<file path="src/rtl/bus_pkg.sv">
// Frame layout, Pi handshake states and output bundle shared by the bus slot scheduler.
// One frame is 16 clk16 cycles: Pi slot, video fetch slot, then the CPU slot.
package bus_pkg;

    localparam int unsigned FRAME_LEN = 16;
    localparam logic [3:0]  FRAME_LAST = 4'(FRAME_LEN - 1);

    localparam logic [3:0] PI_SLOT_FIRST   = 4'd0;
    localparam logic [3:0] PI_SLOT_LAST    = 4'd3;
    localparam logic [3:0] PI_STROBE_FIRST = 4'd1;
    localparam logic [3:0] PI_STROBE_LAST  = 4'd2;
    localparam logic [3:0] VID_SLOT_FIRST  = 4'd4;
    localparam logic [3:0] VID_SLOT_LAST   = 4'd7;
    localparam logic [3:0] VID_RAM_STROBE  = 4'd5;
    localparam logic [3:0] VID_ROM_STROBE  = 4'd7;
    localparam logic [3:0] CPU_SLOT_FIRST  = 4'd8;

    typedef enum logic [1:0] {
        StIdle,
        StGrant,
        StDone
    } pi_state_e;

    typedef struct packed {
        logic phi2;
        logic cpu_be;
        logic video_select;
        logic video_ram_strobe;
        logic video_rom_strobe;
        logic pi_select;
        logic pi_read;
        logic pi_write;
    } slot_out_t;

    function automatic logic in_slot(logic [3:0] pos, logic [3:0] first, logic [3:0] last);
        return (pos >= first) && (pos <= last);
    endfunction

endpackage

</file>
<file path="src/rtl/pi_handshake.sv">
// RPi four-phase handshake: synchronises pi_pending and grants one Pi slot per request.
// A new grant is only possible once the request has been seen low again after done.
module pi_handshake
    import bus_pkg::*;
(
    input  logic clk_i,
    input  logic rst_ni,
    input  logic pi_pending_i,
    input  logic pi_rw_b_i,
    input  logic frame_end_i,
    input  logic pi_slot_end_i,
    output logic pi_granted_o,
    output logic pi_rw_q_o,
    output logic pi_done_o
);

    logic [1:0] sync_q;
    logic       pend_s;
    pi_state_e  state_q, state_d;
    logic       pi_rw_q, pi_rw_d;
    logic       done_q;

    assign pend_s = sync_q[1];

    always_ff @(posedge clk_i or negedge rst_ni) begin
        if (!rst_ni) begin
            sync_q  <= 2'b00;
            state_q <= StIdle;
            pi_rw_q <= 1'b1;
            done_q  <= 1'b0;
        end else begin
            sync_q  <= {sync_q[0], pi_pending_i};
            state_q <= state_d;
            pi_rw_q <= pi_rw_d;
            done_q  <= (state_d == StDone);
        end
    end

    always_comb begin
        state_d = state_q;
        pi_rw_d = pi_rw_q;
        unique case (state_q)
            StIdle: begin
                if (frame_end_i && pend_s) begin
                    state_d = StGrant;
                    pi_rw_d = pi_rw_b_i;
                end
            end
            StGrant: begin
                if (pi_slot_end_i) begin
                    state_d = StDone;
                end
            end
            StDone: begin
                if (!pend_s) begin
                    state_d = StIdle;
                end
            end
            default: state_d = StIdle;
        endcase
    end

    // Next-state grant, so the top can register its Pi outputs for the coming count.
    assign pi_granted_o = (state_d == StGrant);
    assign pi_rw_q_o    = pi_rw_q;
    assign pi_done_o    = done_q;

endmodule

</file>
<file path="src/rtl/bus_slot_scheduler.sv">
// Fixed-frame time-division scheduler for the shared RAM/address/data bus (16 MHz, 1 us frame).
// Outputs are registered from the next count so they align with slot_count and are glitch-free.
module bus_slot_scheduler
    import bus_pkg::*;
#(
    parameter int unsigned PHI2_START = 12
) (
    input  logic       clk16,
    input  logic       reset_b,
    input  logic       bus_rw_b,
    input  logic       video_enable,
    input  logic       pi_pending,
    input  logic       pi_rw_b,
    output logic [3:0] slot_count,
    output logic       clk8,
    output logic       phi2,
    output logic       cpu_be,
    output logic       cpu_read,
    output logic       cpu_write,
    output logic       video_select,
    output logic       video_ram_strobe,
    output logic       video_rom_strobe,
    output logic       pi_select,
    output logic       pi_read,
    output logic       pi_write,
    output logic       pi_done
);

    localparam logic [3:0] Phi2First = 4'(PHI2_START);

    logic [3:0] count_q, count_d;
    logic       vid_en_q, vid_en_d;
    slot_out_t  out_q, out_d;
    logic       pi_granted;
    logic       pi_rw_q;

    pi_handshake u_pi_handshake (
        .clk_i         (clk16),
        .rst_ni        (reset_b),
        .pi_pending_i  (pi_pending),
        .pi_rw_b_i     (pi_rw_b),
        .frame_end_i   (count_q == FRAME_LAST),
        .pi_slot_end_i (count_q == PI_SLOT_LAST),
        .pi_granted_o  (pi_granted),
        .pi_rw_q_o     (pi_rw_q),
        .pi_done_o     (pi_done)
    );

    always_ff @(posedge clk16 or negedge reset_b) begin
        if (!reset_b) begin
            count_q  <= 4'd0;
            vid_en_q <= 1'b0;
            out_q    <= '0;
        end else begin
            count_q  <= count_d;
            vid_en_q <= vid_en_d;
            out_q    <= out_d;
        end
    end

    always_comb begin
        count_d = count_q + 4'd1;
        // video_enable is sampled on the edge that enters the video slot and held for it.
        vid_en_d = (count_d == VID_SLOT_FIRST) ? video_enable : vid_en_q;

        out_d                  = '0;
        out_d.phi2             = (count_d >= Phi2First);
        out_d.cpu_be           = (count_d >= CPU_SLOT_FIRST);
        out_d.video_select     = in_slot(count_d, VID_SLOT_FIRST, VID_SLOT_LAST) && vid_en_d;
        out_d.video_ram_strobe = (count_d == VID_RAM_STROBE) && vid_en_d;
        out_d.video_rom_strobe = (count_d == VID_ROM_STROBE) && vid_en_d;
        out_d.pi_select        = in_slot(count_d, PI_SLOT_FIRST, PI_SLOT_LAST) && pi_granted;
        out_d.pi_read  = in_slot(count_d, PI_STROBE_FIRST, PI_STROBE_LAST) && pi_granted && pi_rw_q;
        out_d.pi_write = in_slot(count_d, PI_STROBE_FIRST, PI_STROBE_LAST) && pi_granted && !pi_rw_q;
    end

    assign slot_count       = count_q;
    assign clk8             = count_q[0];
    assign phi2             = out_q.phi2;
    assign cpu_be           = out_q.cpu_be;
    assign cpu_read         = bus_rw_b && out_q.phi2;
    assign cpu_write        = !bus_rw_b && out_q.phi2;
    assign video_select     = out_q.video_select;
    assign video_ram_strobe = out_q.video_ram_strobe;
    assign video_rom_strobe = out_q.video_rom_strobe;
    assign pi_select        = out_q.pi_select;
    assign pi_read          = out_q.pi_read;
    assign pi_write         = out_q.pi_write;

endmodule
</file>
<file path="config.mk">
export PLATFORM = asap7
export DESIGN_NAME = bus_slot_scheduler
export DESIGN_NICKNAME = d
export VERILOG_FILES = /design/src/rtl/bus_pkg.sv /design/src/rtl/pi_handshake.sv /design/src/rtl/bus_slot_scheduler.sv
export SDC_FILE = /design/constraint.sdc
export NUM_CORES = 1
export LEC_CHECK = 0
export BUFFER_PORTS_ARGS = -buffer_cell BUFx2_ASAP7_75t_R
export CAP_MARGIN = 30
export CORE_UTILIZATION = 35
export CORNER = TC
export DETAILED_ROUTE_END_ITERATION = 10
export MAX_ROUTING_LAYER = M5
export SYNTH_ARGS = -nofsm -noshare
export SYNTH_HDL_FRONTEND = slang
export SYNTH_SLANG_ARGS = --single-unit
</file>
<file path="constraint.sdc">
# times in ps, capacitances in fF
create_clock -name clk16 -period 390 [get_ports clk16]
set_input_delay 39 -clock clk16 [delete_from_list [all_inputs] [get_ports clk16]]
set_output_delay 39 -clock clk16 [all_outputs]
set_load 1 [all_outputs]
</file>
==> metrics.txt, run 1 <==
status complete, no violations; Syn Area/Cell approximately 0.15 um^2; Hold Violations, Final 0; slowest CP cell DFFASRHQNx1; IO Pins 22; Slew headroom 0.7589; H-tree depth 1; Final ANT Viol Nets 0; Fin Setup TNS 0 ps; share of cells above drive strength 1 0.3818; synth unique cells 22; Gate Count Post-Synth 72; Root Driver BUFx2; Worst setup EP type output pin; routed vias 731; drt total wl 177 um; Core Box Area ~30 um^2; sequential cell area 6.444 um^2; Tcrit/Tclk final 0.6124; fin. max-slew vios 0; critical-path cell list INVx1 > BUFx2; Starting Density 0.3678; launch point of the worst hold path pi_pending; area grow syn2layout 29.67%; Die W between 7 and 8 um; reg2reg start slot_count[3]; CP delay by family, top flip-flops; crit path from slot_count[3]; RSZ-0062 raised after global routing no; DIE AREA 58.45 um^2; most common cell after layout, fill and taps aside BUFx2; clock transition at the registers of the reported paths approximately 29 ps; final worst setup slack roughly 150 ps; crit path DAT 200 ps; Layout Nets between 100 and 150; DR vias/cell 4.873; register area share after synthesis 0.5778; drt initial violations 13; port bufs 21; area occupied by multi-input gates about 3.5 um^2; GP Congestion 0.5315; vias in the first global route approximately 710; Syn Std Cell Area roughly 11 um^2; number of max-cap violations 0; Avg WL per Cell 1.180 um; ant diodes 0; largest net degree at the start of global routing 18; CP Class register to output pin; Fill cells roughly 180; min Tclk post-route 238.8 ps; FMAX between 4000 and 5000 MHz; crit path max fanout 10; global route overflow 0; Largest stage delay, worst path 92 ps; Final Skew 3.695 ps; Least-Margin Pin Slew around 77 ps; Worst Path Required between 300 and 400 ps; Setup Buffers After CTS 0; GRT Util Overall 0.05069; Worst Setup Slack post-DPL around 180 ps; Buf+Inv Stages, Crit Path 2; Worst VDD drop 2.222 mV; P per Cell Area approximately 4800 nW/um^2; first drt pass iteration count 2; Num CTS Buffers 3; hpwl dp 143.2 um; CTS tree built; DRC errors left 0; clock tree sinks 17; cts repair resizes 0; post-synthesis register bit count 17; warnings from Yosys 1; commonest cells after routing, fill and taps aside BUFx2, DFFASRHQNx1, TIEHIx1, INVx1, AND2x2; # setup viols final 0; Worst-Skew Late Latency ~44 ps; Worst setup SP type register; CTS Buffer Depth 2; row cnt 20; CTS Hold Bufs 2; first-pass GRT wire length between 200 and 300 um; die height about 7.6 um; Hold Path Class primary input to register; LEAKAGE 9.770 nW
## through the flow
step / area, um^2 / instances / utilization / power, mW / hold slack, ps
floorplan: 11.85 / 88 / - / 0.04154 / 12.33
global placement: 14.03 / 144 / 0.4625 / 0.04437 / 44.49
detailed placement: 14.03 / 144 / 0.4625 / 0.04437 / 44.49
CTS: 14.46 / 150 / 0.4769 / 0.06998 / 7.961
global route: 14.46 / 150 / 0.4769 / 0.07216 / 6.034
finish: 14.46 / 150 / 0.4769 / 0.06931 / 8.165
## registers in the layout, indices dropped and copies added (netlist names)
signal,flops
u_pi_handshake.state_q,1
phi2,1
video_rom_strobe,1
slot_count,4
video_ram_strobe,1
pi_read,1
u_pi_handshake.pi_rw_q_o,1
u_pi_handshake.sync_q,2
u_pi_handshake.pi_done_o,1
vid_en_q,1
pi_write,1
video_select,1
pi_select,1
## routing by layer
| layer | wire length (um) | track usage | up-vias |
|---|---|---|---|
| M7 | 0 | - | - |
| M6 | 0 | - | 0 |
| M5 | 10 | 0.01804 | 0 |
| M4 | 12 | 0.01484 | 13 |
| M3 | 89 | 0.08037 | 49 |
| M2 | 64 | 0.07727 | 386 |
| M1 | - | - | 283 |
## path summary, 6_finish.rpt
check	depth (start not counted)	slack, ps	end
max reg2reg	3	178	video_select
max in group asynchronous	2	334	u_pi_handshake.pi_rw_q_o
min reg2reg	1	46	u_pi_handshake.sync_q[1]
min	2	8	u_pi_handshake.sync_q[0]
min in group asynchronous	2	13	pi_read
max	2	151	slot_count[3]
## Yosys cell counts, drive strengths merged
cell type,n,area share
XNOR2,2,0.029
OR3,3,0.024
AND2,5,0.039
OR5,1,0.010
AND5,3,0.031
NAND2,3,0.024
TIEHI,1,0.0039
OR4,3,0.027
NOR2,4,0.031
AO21,1,0.0078
XOR2,1,0.014
BUF,5,0.047
OAI21,1,0.010
OR2,3,0.024
OA21,1,0.0092
DFFASRHQN,17,0.58
AND4,3,0.029
INV,15,0.061
## report_power, final
part           switching [mW]  internal [mW]  total [mW]
logic                 0.00374        0.00284     0.00659
registers            0.000918         0.0360      0.0370
clock network          0.0153         0.0105      0.0258
total                  0.0200         0.0493      0.0693
## cells by family after synthesis
group,Yosys count,share of synthesized area
XOR/XNOR,3,0.04314
buffers and inverters,20,0.1085
AND/OR/NAND/NOR,28,0.2392
AO/OA/AOI/OAI,3,0.02745
other,1,0.003922
flip-flops,17,0.5778
## final cells by class
| cell class | instances | share of cell area |
|---|---|---|
| Timing Repair Buffer | 23 | 0.1159 |
| Multi-Input combinational cell | 34 | 0.2389 |
| Inverter | 15 | 0.04738 |
| Sequential cell | 17 | 0.4456 |
| Tie cell | 17 | 0.05141 |
| Tap cell | 40 | 0.08064 |
| Clock buffer | 4 | 0.02016 |
Power figures use the tool's default switching activity.
==> run 2: changes to the inputs <==
clock period = 230 ps   (was 390 ps; I/O delays follow)
==> run 2 against run 1 <==
  * Clock power grew 67%
  * Worst hold slack improved by 1.2 ps
  * Non-clock buffer count up 8
  * First-iteration DRC count grew 7.7%
  * Critical path type unchanged
==> metrics.txt, run 2 (synthesis results as in run 1) <==
vias in the first global route 759 (+7.4%); global route overflow 0 (unchanged); Fin Setup TNS 0 ps (unchanged); CTS Buffer Depth 2 (unchanged); M2 usage 0.08453 (+0.007253); routed vias 777 (+6.3%); Worst-Skew Late Latency 43 ps (about the same); dpl cell area 14.29 um^2 (+1.9%); P_int 0.08453 mW (+71%); FMAX around 4800 MHz; Worst Setup Slack post-DPL 24.99 ps (-154.8 ps); row cnt 20 (unchanged); DR vias/cell 4.918 (+0.91%); global route hottest layer M3; crit path DAT 186 ps (-13 ps); H-tree depth 1 (unchanged); number of max-cap violations 0 (unchanged); Die W 7.645 um (unchanged); Root Driver BUFx2; Sw Pwr 0.03360 mW (+68%); Slew headroom 0.7815 (+0.02252); drt total wl 186 um (+5.1%); RSZ-0062 raised after global routing no; area grow syn2layout 35.42%; Hold Violations, Final 0 (unchanged); Layout Nets 125 (+6.8%); CP Class register to output pin; min Tclk post-route between 200 and 250 ps; share of cells above drive strength 1 0.4237 (+0.04191); clock transition at the registers of the reported paths 28 ps (about the same); LEAKAGE 10.87 nW (+11%); final worst setup slack 20.62 ps (-130.6 ps); crit path max fanout 6 (-4); P per Cell Area 7822 nW/um^2 (+63%); Final Skew 3.799 ps (+0.1035 ps); Core Box Area 30.33 um^2 (unchanged); Net Sw Frac 0.2844 (-0.003463); Num CTS Buffers 3 (unchanged); GP Congestion 0.5011 (-5.7%); Hold Path Class primary input to register; GRT Util Overall 0.05765 (+0.006960); Worst setup EP type output pin; first drt pass iteration count 2 (unchanged); status complete, no violations; placed insts 147 (+2.1%); die height 7.645 um (unchanged); fin. max-slew vios 0 (unchanged); # setup viols final 0 (unchanged); ant diodes 0 (unchanged); Least-Margin Pin Slew 69.94 ps (-7.206 ps); final core utilization 0.4981 (+0.02115); cts repair resizes 0 (unchanged); Clk pwr share 0.364 (-0.008); port bufs 21 (unchanged); Tcrit/Tclk final 0.9104; Final ANT Viol Nets 0 (unchanged); Layout Cells excl Fill 158 (+5.3%); commonest cells after routing, fill and taps aside BUFx2, DFFASRHQNx1, TIEHIx1, INVx1, AND2x2; Avg WL per Cell 1.177 um (-0.24%); slowest CP cell DFFASRHQNx1; DIE AREA 58.45 um^2 (unchanged); total chip power 0.1181 mW (+70%); final hold slack 9.328 ps (+1.163 ps); Worst VDD drop 4.251 mV (+91%); hpwl dp 146.7 um (+2.4%); CTS tree built; Starting Density 0.3678 (unchanged); Largest stage delay, worst path 68 ps (-24 ps); number of flip-flops under the largest register name 4 (unchanged); most common cell after layout, fill and taps aside BUFx2; Worst setup SP type register; critical-path cell list BUFx3 > INVx1 > BUFx2; M3 Usage GRT 0.09439 (+0.01402); largest net degree at the start of global routing 17 (-1); DRC errors left 0 (unchanged); combinational share of power 0.105 (+0.010); M4 global-route usage 0.01413 (-0.0007067); Worst Path Required 207 ps (-144 ps); cell area after layout 15.10 um^2 (+4.4%); drt initial violations 14 (+1); IO Pins 22 (unchanged); Seq pwr share 0.530 (-0.003); clock tree sinks 17 (unchanged); first-pass GRT wire length 326 um (+13%)
==> run 2: changes by cell type in the layout (fill, tap and decap cells not counted) <==
cell	previous run	this run
BUFx3	0	4
BUFx2	27	31
==> run 2: path summary, 6_finish.rpt <==
path                                     startpoint                       end  slack (ps)  cells past startpoint
hold reg to reg            u_pi_handshake.sync_q[0]  u_pi_handshake.sync_q[1]          46                      1
max in group asynchronous                   reset_b                  vid_en_q         158                      5
hold / removal                           pi_pending  u_pi_handshake.sync_q[0]           9                      3
min in group asynchronous                   reset_b  u_pi_handshake.pi_rw_q_o          10                      4
setup / recovery                      slot_count[3]             slot_count[3]          21                      3
setup reg to reg                      slot_count[1]                 pi_select          23                      3
==> run 2: area by class of cell <==
| class | instances | area (um^2) |
|---|---|---|
| inverter | 15 | 0.6853 |
| multi-input combinational | 34 | 3.455 |
| sequential | 17 | 6.444 |
| tap | 40 | 1.166 |
| fill | 186 | 15.22 |
| tie | 17 | 0.7436 |
| clock buffer | 4 | 0.2916 |
| timing repair buffer | 31 | 2.318 |
==> run 2: metal layers <==
metal,part of all wire,wire length (um)
M2,0.34,64
M3,0.53,98
M4,0.070,13
M5,0.048,9
M6,0,0
M7,0,0
==> run 2: timing repair <==
item / CTS / global route
setup buffers: 1 / 0
hold endpoints to repair: 18 / 0
hold buffers: 6 / 0
setup endpoints to repair: 2 / 0
==> run 2: worst max-delay path: cells and delay by family (launching register included) <==
family | cells | cell delay, ps
buffers and inverters | 3 | 74
DFF | 1 | 68
==> run 2: power by group through the flow <==
| stage | logic (mW) | registers, mW | clock network, mW |
|---|---|---|---|
| global route | 0.0133 | 0.0627 | 0.0472 |
| floorplan | 0.00610 | 0.0643 | 0 |
| finish | 0.0124 | 0.0627 | 0.0430 |
| detailed placement | 0.0107 | 0.0645 | 0 |
| global placement | 0.0106 | 0.0645 | 0 |
| CTS | 0.0125 | 0.0627 | 0.0448 |
